**src/rtl/wdg_pkg.sv**
```systemverilog
// Shared definitions for the watchdog controller slice.
package wdg_pkg;

    typedef enum logic [1:0] {
        WDG_IDLE  = 2'd0,
        WDG_ARMED = 2'd1,
        WDG_WARN  = 2'd2,
        WDG_BITE  = 2'd3
    } wdg_state_e;

    localparam logic [7:0]  WDG_KICK_KEY   = 8'h5A;
    localparam int unsigned WDG_RST_CYCLES = 16;

endpackage

```
**src/rtl/wdg_pulse_stretch.sv**
```systemverilog
// Load-and-count-down pulse generator: pulse is high for exactly CYCLES cycles
// starting the cycle after load; last marks the final high cycle.
module wdg_pulse_stretch
    import wdg_pkg::*;
#(
    parameter int unsigned CYCLES = WDG_RST_CYCLES
) (
    input  logic clk,
    input  logic rst_n,
    input  logic load,
    output logic pulse,
    output logic last
);

    localparam int unsigned CW = $clog2(CYCLES + 1);

    logic [CW-1:0] cnt_q;

    // Count down from CYCLES after a load; pulse drops after the cycle where cnt_q==1.
    always_ff @(posedge clk or negedge rst_n) begin
        if (!rst_n) begin
            cnt_q <= '0;
            pulse <= 1'b0;
        end else if (load) begin
            cnt_q <= CW'(CYCLES);
            pulse <= 1'b1;
        end else begin
            if (cnt_q != '0) begin
                cnt_q <= cnt_q - CW'(1);
            end
            pulse <= (cnt_q > CW'(1));
        end
    end

    assign last = (cnt_q == CW'(1));

endmodule

```
**src/rtl/wdg_ctrl.sv**
```systemverilog
// Watchdog controller: expiry detection, warn/bite FSM, keyed kick handshake
// and counter reload pulse generation.
module wdg_ctrl
    import wdg_pkg::*;
#(
    parameter int unsigned           WIDTH      = 4,
    parameter int unsigned           KEY_WIDTH  = 8,
    parameter logic [KEY_WIDTH-1:0]  KICK_KEY   = KEY_WIDTH'(WDG_KICK_KEY),
    parameter int unsigned           RST_CYCLES = WDG_RST_CYCLES,
    parameter bit                    LOCKABLE   = 1'b1
) (
    input  logic                 sys_clk,
    input  logic                 res_n,
    input  logic                 en,
    input  logic [WIDTH-1:0]     count_wdg,
    input  logic                 cnt_tick,
    input  logic                 kick_valid,
    input  logic [KEY_WIDTH-1:0] kick_key,
    output logic                 kick_ready,
    output logic                 cnt_rst_n,
    output logic                 irq,
    output logic                 rst_req,
    output logic                 key_err,
    output logic [1:0]           state
);

    wdg_state_e state_q, state_d;
    logic       lock_q, lock_d;
    logic       irq_d, key_err_d, cnt_rst_n_d;
    logic       bite_load, bite_last;
    logic       expiry, kick_ok, kick_bad;

    assign expiry     = cnt_tick && (count_wdg == '0);
    assign kick_ready = (state_q != WDG_BITE);
    assign kick_ok    = kick_valid && kick_ready && (kick_key == KICK_KEY);
    assign kick_bad   = kick_valid && kick_ready && (kick_key != KICK_KEY);
    assign state      = state_q;

    // State register plus registered outputs and lock flag.
    always_ff @(posedge sys_clk or negedge res_n) begin
        if (!res_n) begin
            state_q   <= WDG_IDLE;
            lock_q    <= 1'b0;
            irq       <= 1'b0;
            key_err   <= 1'b0;
            cnt_rst_n <= 1'b1;
        end else begin
            state_q   <= state_d;
            lock_q    <= lock_d;
            irq       <= irq_d;
            key_err   <= key_err_d;
            cnt_rst_n <= cnt_rst_n_d;
        end
    end

    // Next-state decode; priority bad kick > good kick > expiry > en deassert.
    always_comb begin
        state_d = state_q;
        case (state_q)
            WDG_IDLE: begin
                if (en) state_d = WDG_ARMED;
            end
            WDG_ARMED: begin
                if (kick_bad)              state_d = WDG_BITE;
                else if (kick_ok)          state_d = WDG_ARMED;
                else if (expiry)           state_d = WDG_WARN;
                else if (!en && !lock_q)   state_d = WDG_IDLE;
            end
            WDG_WARN: begin
                if (kick_bad)              state_d = WDG_BITE;
                else if (kick_ok)          state_d = WDG_ARMED;
                else if (expiry)           state_d = WDG_BITE;
                else if (!en && !lock_q)   state_d = WDG_IDLE;
            end
            WDG_BITE: begin
                if (bite_last) state_d = WDG_IDLE;
            end
            default: state_d = WDG_IDLE;
        endcase
    end

    // Next values of the registered outputs, lock and bite-timer load.
    always_comb begin
        lock_d      = lock_q;
        key_err_d   = key_err;
        cnt_rst_n_d = 1'b1;
        case (state_q)
            WDG_IDLE: begin
                if (en) begin
                    cnt_rst_n_d = 1'b0;
                    if (LOCKABLE) lock_d = 1'b1;
                end
            end
            WDG_ARMED, WDG_WARN: begin
                if (kick_bad)     key_err_d   = 1'b1;
                else if (kick_ok) cnt_rst_n_d = 1'b0;
            end
            WDG_BITE: begin
                if (bite_last) begin
                    cnt_rst_n_d = 1'b0;
                    lock_d      = 1'b0;
                end
            end
            default: ;
        endcase
        // irq is raised on entry to WARN and simply held through BITE.
        irq_d     = (state_d == WDG_WARN) || ((state_d == WDG_BITE) && irq);
        bite_load = (state_q != WDG_BITE) && (state_d == WDG_BITE);
    end

    wdg_pulse_stretch #(
        .CYCLES (RST_CYCLES)
    ) u_bite_timer (
        .clk   (sys_clk),
        .rst_n (res_n),
        .load  (bite_load),
        .pulse (rst_req),
        .last  (bite_last)
    );

endmodule
```
**config.mk**
```make
export PLATFORM = ihp-sg13g2
export DESIGN_NAME = wdg_ctrl
export DESIGN_NICKNAME = d
export VERILOG_FILES = /design/src/rtl/wdg_pkg.sv /design/src/rtl/wdg_pulse_stretch.sv /design/src/rtl/wdg_ctrl.sv
export SDC_FILE = /design/constraint.sdc
export NUM_CORES = 1
export LEC_CHECK = 0
export BUFFER_PORTS_ARGS = -buffer_cell sg13g2_buf_4
export CAP_MARGIN = 15
export CORE_ASPECT_RATIO = 1.2
export CORE_MARGIN = 20
export CORE_UTILIZATION = 25
export CTS_BUF_LIST = sg13g2_buf_8
export CTS_CLUSTER_DIAMETER = 60
export CTS_CLUSTER_SIZE = 4
export DETAILED_ROUTE_END_ITERATION = 16
export HOLD_SLACK_MARGIN = 0.15
export PLACE_DENSITY = 0.4
export SYNTH_ARGS = -nofsm -noshare
export SYNTH_HDL_FRONTEND = slang
export SYNTH_HIERARCHICAL = 1
export SYNTH_SLANG_ARGS = --single-unit
```
**constraint.sdc**
```tcl
create_clock -name sys_clk -period 2.4 [get_ports sys_clk]
set_clock_uncertainty 0.1 [all_clocks]
set_input_delay 0.48 -clock sys_clk [delete_from_list [all_inputs] [get_ports sys_clk]]
set_output_delay 0.48 -clock sys_clk [all_outputs]
set_load 0.005 [all_outputs]
```
==> results of run 1 <==
## metal layers
layer / vias up / share of wire [%] / wire, um
Metal3: 4 / 44 / 1210
Metal5: - / 0 / 0
Metal4: 0 / 0.29 / 8
Metal1: 345 / - / -
Metal2: 262 / 56 / 1530
## cells in the final DEF, fill, tap and decap left out
master,netlist,layout
nor3_2,2,2
nand3_1,3,3
nand2b_1,3,3
nand2_1,6,6
xnor2_1,1,1
buf_8,2,3
nand2b_2,1,1
a22oi_1,2,2
nor2_1,8,8
or4_1,1,1
nor2b_1,1,1
dfrbpq_1,12,12
nor4_1,1,1
a221oi_1,2,2
nor3_1,2,2
and3_1,2,2
xor2_1,1,1
buf_4,0,23
nor4_2,1,1
or3_1,1,1
a21oi_1,5,5
nand4_1,1,1
buf_1,0,3
o21ai_1,4,4
inv_1,5,5
and4_1,1,1
a21oi_2,1,1
and2_1,5,5
a21o_1,3,3
or2_1,2,2
nor2b_2,1,1
## worst min-delay path by stage
stage / from / to / depth (start not counted)
after detailed placement: key_err / key_err / 1
after floorplan: key_err / key_err / 1
after global routing: key_err / key_err / 1
after global placement: key_err / key_err / 1
final: key_err / key_err / 1
after CTS: key_err / key_err / 1
## sequential cells by signal, summed over array words and instances (netlist names)
| name | cells |
|---|---|
| cnt_rst_n | 1 |
| irq | 1 |
| state | 2 |
| lock_q | 1 |
| u_bite_timer/cnt_q | 5 |
| key_err | 1 |
| u_bite_timer/pulse | 1 |
## cell type report
type | instances | area [sq um]
Clock buffer | 3 | 70.8
Fill cell | 333 | 3260
Timing Repair Buffer | 26 | 356
Multi-Input combinational cell | 61 | 631
Sequential cell | 12 | 588
Inverter | 5 | 27.2
## worst max-delay path, delay by kind of cell (launching register included)
kind             cells  cell delay (ns)
AND/OR/NAND/NOR      8             1.02
flip-flops           1             0.22
AO/OA/AOI/OAI        1             0.05
## logic make-up after synthesis
group | share of synthesized area (%)
compound gates | 14.3
simple gates | 32.3
xor+xnor | 2.24
buf+inv | 5.75
flops | 45.4
## per-stage QoR
stage | hold WS (ns) | power, mW | util [%] | instances | setup WS (ns)
2_1_floorplan | 0.173 | 0.677 | - | 80 | 1.03
5_1_grt | 0.210 | 0.979 | 33.9 | 107 | 0.693
3_5_place_dp | 0.184 | 0.783 | 32.5 | 104 | 0.835
6_report | 0.189 | 0.911 | 33.9 | 107 | 0.865
3_3_place_gp | 0.177 | 0.792 | 32.5 | 104 | 0.847
4_1_cts | 0.193 | 0.927 | 33.9 | 107 | 0.845
## power groups by stage
stage / Clock [mW] / Sequential, mW / Combinational [mW]
2_1_floorplan: 0 / 0.431 / 0.246
3_3_place_gp: 0 / 0.448 / 0.344
3_5_place_dp: 0 / 0.446 / 0.337
4_1_cts: 0.144 / 0.444 / 0.338
5_1_grt: 0.152 / 0.452 / 0.375
6_report: 0.140 / 0.442 / 0.329
==> flow_metrics.env, run 1 <==
export IMPL_antenna_cells=0
export IMPL_cts_buffers=3
export IMPL_fin_tns_setup_ns=0
export IMPL_synth_area_top_cells="dfrbpq_1 45%, nor2_1 4.5%, buf_8 3.6%"
export IMPL_cp_slowest_stage_delay_ns=0.22
export IMPL_clk_pin_slew_ns=0.03
export IMPL_drv_fanout=0
export IMPL_dr_pass1_iters=4
export IMPL_cts_setup_buffers=0
export IMPL_core_area_sq_um=4940
export IMPL_nets=126
export IMPL_die_h_um=119
export IMPL_synth_largest_area_cell="dfrbpq_1"
export IMPL_use_metal4_pct=0
export IMPL_slew_headroom_pct=91.9
export IMPL_hold_class="reg -> reg"
export IMPL_hold_viol_final=0
export IMPL_grt_pass1_vias=643
export IMPL_comb_power_share_pct=36.1
export IMPL_tightest_slew_ns=0.202
export IMPL_path_class="reg -> reg"
export IMPL_cp_common_cell="and3_1"
export IMPL_syn_cell_area_sq_um=1290
export IMPL_num_vias=611
export IMPL_synth_fp_nets=97
export IMPL_clock_latency_ns=0.13
export IMPL_post_cts_resize_count=0
export IMPL_tap_cells=0
export IMPL_critPathRequiredTime_ns=2.30
export IMPL_power_switching_uw=256
export IMPL_cts_tree="built"
export IMPL_ys_flop_type="dfrbpq_1"
export IMPL_clock_sinks=12
export IMPL_wl_per_cell_um=25.7
export IMPL_grt_use_total_pct=3.24
export IMPL_r2r_setup_slack_ns=0.86
export IMPL_ant_nets=0
export IMPL_cp_arrival_ns=1.44
export IMPL_max_cap_violations=0
export IMPL_r2r_end="u_bite_timer/cnt_q[3]"
export IMPL_top_usage_layer="Metal2"
export IMPL_yosysSeqAreaShare_pct=45.4
export IMPL_worst_r2r_path_depth=9
export IMPL_cts_buffer_depth=2
export IMPL_place_area_sq_um=1600
export IMPL_gp_congestion=0.536
export IMPL_design_area_sq_um=1670
export IMPL_report_final_slew_viol_count=0
export IMPL_drt_iter0_markers=23
export IMPL_use_metal3_pct=5.10
export IMPL_portBuffers=23
export IMPL_synth_top_area_share_pct=45.4
export IMPL_rsz0062_at_grt="false"
export IMPL_yosysWarnings=4
export IMPL_grt_use_metal2_pct=8.22
export IMPL_die_x_um=106
export IMPL_status="finished, final reports clean"
export IMPL_yosys_top_cells_count="12 x dfrbpq_1, 8 x nor2_1, 6 x nand2_1"
export IMPL_antenna_found_initial=0
export IMPL_postSynthCellCount=80
export IMPL_yosysMostFrequentCell="dfrbpq_1"
export IMPL_fmax_mhz=651
export IMPL_grt_pass1_wl_um=4330
export IMPL_viasPerCell=5.71
export IMPL_wirelength_um=2750
export IMPL_critPathLaunch="u_bite_timer/cnt_q[3]"
export IMPL_cts_hold_buf=0
export IMPL_area_growth_pct=29.3
export IMPL_htreeDepth=1
export IMPL_drc=0
export IMPL_grt_max_degree=9
export IMPL_post_route_min_period_ns=1.54
export IMPL_end_kind="flop"
export IMPL_grt_overflow=0
export IMPL_path_cells="nor4_2 > and2_1 > nand2_1 > and3_1 > or3_1 > and3_1 > nor2_1 > nand3_1 > o21ai_1"
export IMPL_cp_slowest_cell="dfrbpq_1"
export IMPL_intPower_uw=655
export IMPL_hpwl_um=2310
export IMPL_ir_worst_vdd_uv=3320
export IMPL_p_per_area_nw_per_um2=545
export IMPL_final_setup_viol_count=0
export IMPL_p_leak_nw=212
export IMPL_seqPwrFrac_pct=48.5
export IMPL_std_cell_rows=20
export IMPL_boundaryPins=24
export IMPL_dieArea_sq_um=12600
export IMPL_clock_root_buffer="buf_8"
export IMPL_power_switching_share_pct=28.1
export IMPL_crit_path_end="u_bite_timer/cnt_q[3]"
export IMPL_drive_above_1_share_pct=29.9
export IMPL_clock_power_share_pct=15.4
export IMPL_syn_area_per_cell_sq_um=16.2
export IMPL_crit_fanout=7
export IMPL_worstReg2RegStart="u_bite_timer/cnt_q[3]"
export IMPL_start_util_pct=26.2
export IMPL_ys_seq_elements=12
export IMPL_critPathLaunchType="flop"
export IMPL_min_period_over_period_pct=64.0
export IMPL_ys_types=29
No activity file was read; power rests on OpenSTA's default activity.
==> inputs of run 2 (changes only) <==
--- a/config.mk
+++ b/config.mk
@@ -15,7 +15,7 @@
 export CTS_CLUSTER_SIZE = 4
 export DETAILED_ROUTE_END_ITERATION = 16
 export HOLD_SLACK_MARGIN = 0.15
-export PLACE_DENSITY = 0.4
+export PLACE_DENSITY = 0.42
 export SYNTH_ARGS = -nofsm -noshare
 export SYNTH_HDL_FRONTEND = slang
 export SYNTH_HIERARCHICAL = 1
==> constraint.sdc (replaced) <==
create_clock -name sys_clk -period 1.3 [get_ports sys_clk]
set_clock_uncertainty 0.1 [all_clocks]
set_input_delay 0.26 -clock sys_clk [delete_from_list [all_inputs] [get_ports sys_clk]]
set_output_delay 0.26 -clock sys_clk [all_outputs]
set_load 0.005 [all_outputs]
==> run 2 against run 1 <==
- the run now ends with setup timing unresolved
- total power is 100% higher
- fmax increased by 17%
- critical path depth fell by 1
- wire length up 5.4%
==> flow_metrics.env, run 2 (synthesis results as in run 1) <==
export IMPL_tightest_slew_ns=0.198
export IMPL_place_inst=118
export IMPL_status="complete, but fails checks"
export IMPL_ant_nets=0
export IMPL_r2r_setup_slack_ns=-0.009
export IMPL_final_cells=123
export IMPL_antenna_found_initial=0
export IMPL_p_leak_nw=206
export IMPL_cts_hold_buf=0
export IMPL_start_util_pct=26.2
export IMPL_critPathLaunch="u_bite_timer/cnt_q[4]"
export IMPL_hp_start="key_err"
export IMPL_clk_pin_slew_ns=0.03
export IMPL_crit_fanout=4
export IMPL_p_per_area_nw_per_um2=1010
export IMPL_rsz0062_at_grt="true"
export IMPL_die_x_um=106
export IMPL_final_setup_viol_count=2
export IMPL_cts_buffers=3
export IMPL_max_cap_violations=0
export IMPL_grt_overflow=0
export IMPL_min_period_over_period_pct=101
export IMPL_core_area_sq_um=4940
export IMPL_ir_worst_vdd_uv=4120
export IMPL_nets=141
export IMPL_post_route_min_period_ns=1.31
export IMPL_largest_register_ff_count=5
export IMPL_cp_arrival_ns=1.20
export IMPL_viasPerCell=5.65
export IMPL_fill_cells=321
export IMPL_cts_buffer_depth=2
export IMPL_fmax_mhz=764
export IMPL_worstReg2RegStart="u_bite_timer/cnt_q[4]"
export IMPL_final_common_cell="buf_4"
export IMPL_path_class="reg -> reg"
export IMPL_dr_pass1_iters=4
export IMPL_critPathRequiredTime_ns=1.20
export IMPL_hpwl_um=2380
export IMPL_grt_use_total_pct=3.53
export IMPL_die_h_um=119
export IMPL_num_vias=695
export IMPL_failed_checks="setup timing"
export IMPL_report_final_slew_viol_count=0
export IMPL_wirelength_um=2890
export IMPL_portBuffers=23
export IMPL_clock_sinks=12
export IMPL_end_kind="flop"
export IMPL_dieArea_sq_um=12600
export IMPL_regMostFlops="u_bite_timer/cnt_q"
export IMPL_grt_pass1_vias=732
export IMPL_drv_fanout=0
export IMPL_grt_max_degree=9
export IMPL_clock_root_buffer="buf_8"
export IMPL_critPathLaunchType="flop"
export IMPL_drc=0
export IMPL_timing_hold_ws_ns=0.192
export IMPL_drt_iter0_markers=38
export IMPL_std_cell_rows=20
export IMPL_antenna_cells=0
export IMPL_cts_tree="built"
export IMPL_grt_pass1_wl_um=4610
export IMPL_gp_congestion=0.533
export IMPL_final_util_pct=36.8
export IMPL_htreeDepth=1
export IMPL_clock_latency_ns=0.13
export IMPL_hold_viol_final=0
export IMPL_tap_cells=0
export IMPL_slew_headroom_pct=92.1
export IMPL_wl_per_cell_um=23.5
export IMPL_hold_class="reg -> reg"
export IMPL_area_growth_pct=40.4
export IMPL_finalWorstSetupSlack_ns=-0.00856
export IMPL_mostFrequentLayoutCells="23 x buf_4, 18 x buf_1, 9 x dfrbpq_1"
export IMPL_drive_above_1_share_pct=33.3
export IMPL_boundaryPins=24
-- run 2: cell types whose count changed in the layout (fill, tap and decap cells not counted), sizes merged --
cell | previous run | this run
buf | 29 | 44
inv | 5 | 6
-- run 2: stage by stage --
stage	setup WS [ns]	power, mW	instance area [sq um]	setup TNS [ns]
3_5_place_dp	-0.0245	1.53	1710	-0.0264
2_1_floorplan	0.00378	1.26	1300	0
5_1_grt	-0.112	1.95	1820	-0.550
3_3_place_gp	0.00931	1.53	1710	0
4_1_cts	-0.0277	1.84	1810	-0.0424
6_report	-0.00856	1.83	1820	-0.0156
-- run 2: worst paths after layout --
path,cells after the start,end
max,8,u_bite_timer/cnt_q[1]
max in group asynchronous,2,u_bite_timer/pulse
min reg2reg,1,key_err
min,1,key_err
max reg2reg,8,u_bite_timer/cnt_q[1]
min in group asynchronous,1,u_bite_timer/cnt_q[1]
-- run 2: layout make-up --
cell class,count,area (sq um),area share (%)
multi-input cells,61,655,36.1
flip-flops and latches,12,593,32.7
repair buffers,41,464,25.6
clock buffers,3,70.8,3.90
inverters,5,27.2,1.50
clock inverters,1,5.44,0.300
-- run 2: where the power goes --
part | total (mW) | switching [mW] | internal, mW
Clock | 0.266 | 0.0934 | 0.172
Sequential | 0.809 | 0.0886 | 0.721
Combinational | 0.752 | 0.346 | 0.406
-- run 2: critical path, cell delays in order, from the launching register on --
cell and delay (ns):
dfrbpq_2 0.18, nor4_2 0.16, and2_2 0.15, nand2_2 0.05, and3_1 0.09, or3_1 0.16, and3_2 0.11, buf_1 0.08
nor3_2 0.10
-- run 2: metal layers --
metal	up-vias	track usage (%)	routed length [um]
Metal1	373	-	-
Metal2	316	8.93	1530
Metal3	6	5.45	1300
Metal4	0	0.196	63
Metal5	-	0	0
-- run 2: timing repair --
| action | CTS | global route |
|---|---|---|
| setup endpoints to repair | 3 | 6 |
| endpoints found under the hold margin | 0 | 0 |
| pin swaps | 3 | 3 |
| gates cloned | 0 | 0 |
| setup buffers | 1 | 0 |
| gates resized for setup | 4 | 1 |
==> inputs of run 3 (changes only) <==
--- a/config.mk
+++ b/config.mk
@@ -5,7 +5,6 @@
 export SDC_FILE = /design/constraint.sdc
 export NUM_CORES = 1
 export LEC_CHECK = 0
-export BUFFER_PORTS_ARGS = -buffer_cell sg13g2_buf_4
 export CAP_MARGIN = 15
 export CORE_ASPECT_RATIO = 1.2
 export CORE_MARGIN = 20
@@ -14,8 +13,9 @@
 export CTS_CLUSTER_DIAMETER = 60
 export CTS_CLUSTER_SIZE = 4
 export DETAILED_ROUTE_END_ITERATION = 16
+export DONT_BUFFER_PORTS = 1
 export HOLD_SLACK_MARGIN = 0.15
-export PLACE_DENSITY = 0.42
+export PLACE_DENSITY = 0.36
 export SYNTH_ARGS = -nofsm -noshare
 export SYNTH_HDL_FRONTEND = slang
 export SYNTH_HIERARCHICAL = 1
==> run 3 against run 2 <==
- clock power is essentially flat
- final cell count shrank 15%
- via count shrank 8.8%
- critical path type unchanged
- non-clock buffer count shrank 18
- worst setup slack lost 0.0042 ns
- the flow still finishes with violations (setup timing)
- hold slack lost 0.039 ns
- fmax shrank 0.32%
==> flow_metrics.env, run 3 (synthesis results as in run 1) <==
export IMPL_status="complete, but fails checks"
export IMPL_failed_checks="setup timing"
export IMPL_grt_overflow=0
export IMPL_critPathRequiredTime_ns=1.20
export IMPL_clock_root_buffer="buf_8"
export IMPL_crit_fanout=7
export IMPL_rsz0062_at_grt="true"
export IMPL_final_setup_viol_count=1
export IMPL_finalWorstSetupSlack_ns=-0.0127
export IMPL_viasPerCell=6.04
export IMPL_fill_cells=343
export IMPL_std_cell_rows=20
export IMPL_clock_latency_ns=0.13
export IMPL_max_cap_violations=0
export IMPL_drv_fanout=0
export IMPL_place_inst=93
export IMPL_dr_pass1_iters=7
export IMPL_report_final_slew_viol_count=0
export IMPL_hold_viol_final=0
export IMPL_htreeDepth=1
export IMPL_hold_class="in -> reg"
export IMPL_ir_worst_vdd_uv=12300
export IMPL_cts_buffers=3
export IMPL_clock_sinks=12
export IMPL_num_vias=634
export IMPL_wl_per_cell_um=26.0
export IMPL_area_growth_pct=18.1
export IMPL_drive_above_1_share_pct=16.2
export IMPL_grt_max_degree=13
export IMPL_regMostFlops="u_bite_timer/cnt_q"
export IMPL_cp_arrival_ns=1.21
export IMPL_cts_buffer_depth=2
export IMPL_antenna_cells=0
export IMPL_min_period_over_period_pct=101
export IMPL_hp_start="kick_valid"
export IMPL_r2r_setup_slack_ns=-0.01
export IMPL_largest_register_ff_count=5
export IMPL_drt_iter0_markers=20
export IMPL_die_x_um=106
export IMPL_portBuffers=0
export IMPL_tap_cells=0
export IMPL_final_cells=105
export IMPL_mostFrequentLayoutCells="22 x buf_1, 10 x dfrbpq_1, 8 x nor2_1"
export IMPL_ant_nets=0
export IMPL_min_to="cnt_rst_n"
export IMPL_grt_pass1_vias=617
export IMPL_die_h_um=119
export IMPL_slew_headroom_pct=90.5
export IMPL_cts_tree="built"
export IMPL_grt_pass1_wl_um=4060
export IMPL_dieArea_sq_um=12600
export IMPL_path_class="reg -> reg"
export IMPL_final_common_cell="buf_1"
export IMPL_nets=123
export IMPL_final_util_pct=31.0
export IMPL_end_kind="flop"
export IMPL_wirelength_um=2730
export IMPL_grt_use_total_pct=3.11
export IMPL_hpwl_um=2210
export IMPL_p_leak_nw=218
export IMPL_hold_depth=2
export IMPL_p_per_area_nw_per_um2=1150
export IMPL_worstReg2RegStart="u_bite_timer/cnt_q[4]"
export IMPL_core_area_sq_um=4940
export IMPL_clk_pin_slew_ns=0.03
export IMPL_critPathLaunchType="flop"
export IMPL_post_route_min_period_ns=1.31
export IMPL_worst_r2r_path_depth=9
export IMPL_fmax_mhz=762
export IMPL_tightest_slew_ns=0.239
export IMPL_boundaryPins=24
export IMPL_start_util_pct=26.2
export IMPL_place_worst_setup_slack_ns=-0.0105
export IMPL_timing_hold_ws_ns=0.154
export IMPL_antenna_found_initial=0
export IMPL_gp_congestion=0.564
export IMPL_r2r_end="u_bite_timer/cnt_q[3]"
export IMPL_drc=0
## run 3: cell count changes in the layout (fill, tap and decap cells not counted)
cell           delta
a21oi_1           -1
nor2_2            -1
dfrbpq_1          +1
dfrbpq_2          -1
nor2_1            +1
a21oi_2           +1
buf_4            -23
buf_1             +4
dlygate4sd3_1     +1
## run 3: worst max-delay path by stage
| stage | start | end | slack, ns | depth (start not counted) |
|---|---|---|---|---|
| 2_1_floorplan | u_bite_timer/cnt_q[3] | u_bite_timer/cnt_q[3] | 0.004 | 9 |
| 3_3_place_gp | u_bite_timer/cnt_q[4] | u_bite_timer/cnt_q[3] | 0.004 | 9 |
| 3_5_place_dp | u_bite_timer/cnt_q[4] | u_bite_timer/cnt_q[3] | -0.01 | 9 |
| 4_1_cts | u_bite_timer/cnt_q[4] | u_bite_timer/cnt_q[3] | -0.0002 | 9 |
| 5_1_grt | u_bite_timer/cnt_q[4] | u_bite_timer/cnt_q[3] | -0.09 | 8 |
| 6_report | u_bite_timer/cnt_q[4] | u_bite_timer/cnt_q[3] | -0.01 | 9 |
## run 3: through the flow
step	power [mW]	setup TNS (ns)	cell area, sq um
finish	1.75	-0.0127	1530
global route	1.86	-0.303	1530
CTS	1.70	-0.000222	1470
detailed placement	1.41	-0.0105	1360
global placement	1.42	0	1360
floorplan	1.26	0	1300
## run 3: what timing repair did
| action | 4_1_cts | 5_1_grt |
|---|---|---|
| resized for setup | 1 | 3 |
| setup buffers | 2 | 3 |
| pin swaps | 3 | 5 |
| hold endpoints to repair | 12 | 0 |
| hold buffers | 1 | 0 |
| endpoints found under the setup margin | 1 | 6 |
## run 3: layout make-up
class	instances	area, sq um	share of cell area [%]
clock inverter	1	5.44	0.356
clock buffer	3	70.8	4.63
timing repair buffer	23	176	11.5
multi-input combinational	61	657	43.0
sequential	12	591	38.7
inverter	5	27.2	1.78
## run 3: critical path, stage by stage, from the launching register on
cell and delay [ns]:
dfrbpq_2 0.19, nor4_2 0.15, and2_2 0.15, nand2_2 0.05
and3_1 0.09, or3_1 0.16, and3_2 0.12, nor2_1 0.07
nand3_1 0.07, o21ai_1 0.05
## run 3: layer usage
layer | wire length (um) | track usage (%) | part of all wire (%) | vias to the layer above
Metal1 | - | - | - | 342
Metal2 | 1560 | 8.22 | 57 | 284
Metal3 | 1170 | 4.66 | 43 | 8
Metal4 | 12 | 0 | 0.44 | 0
Metal5 | 0 | 0 | 0 | -
## run 3: power breakdown
part | internal [mW] | total [mW] | switching, mW
Sequential | 0.718 | 0.808 | 0.0893
Combinational | 0.338 | 0.680 | 0.342
Clock | 0.172 | 0.266 | 0.0934
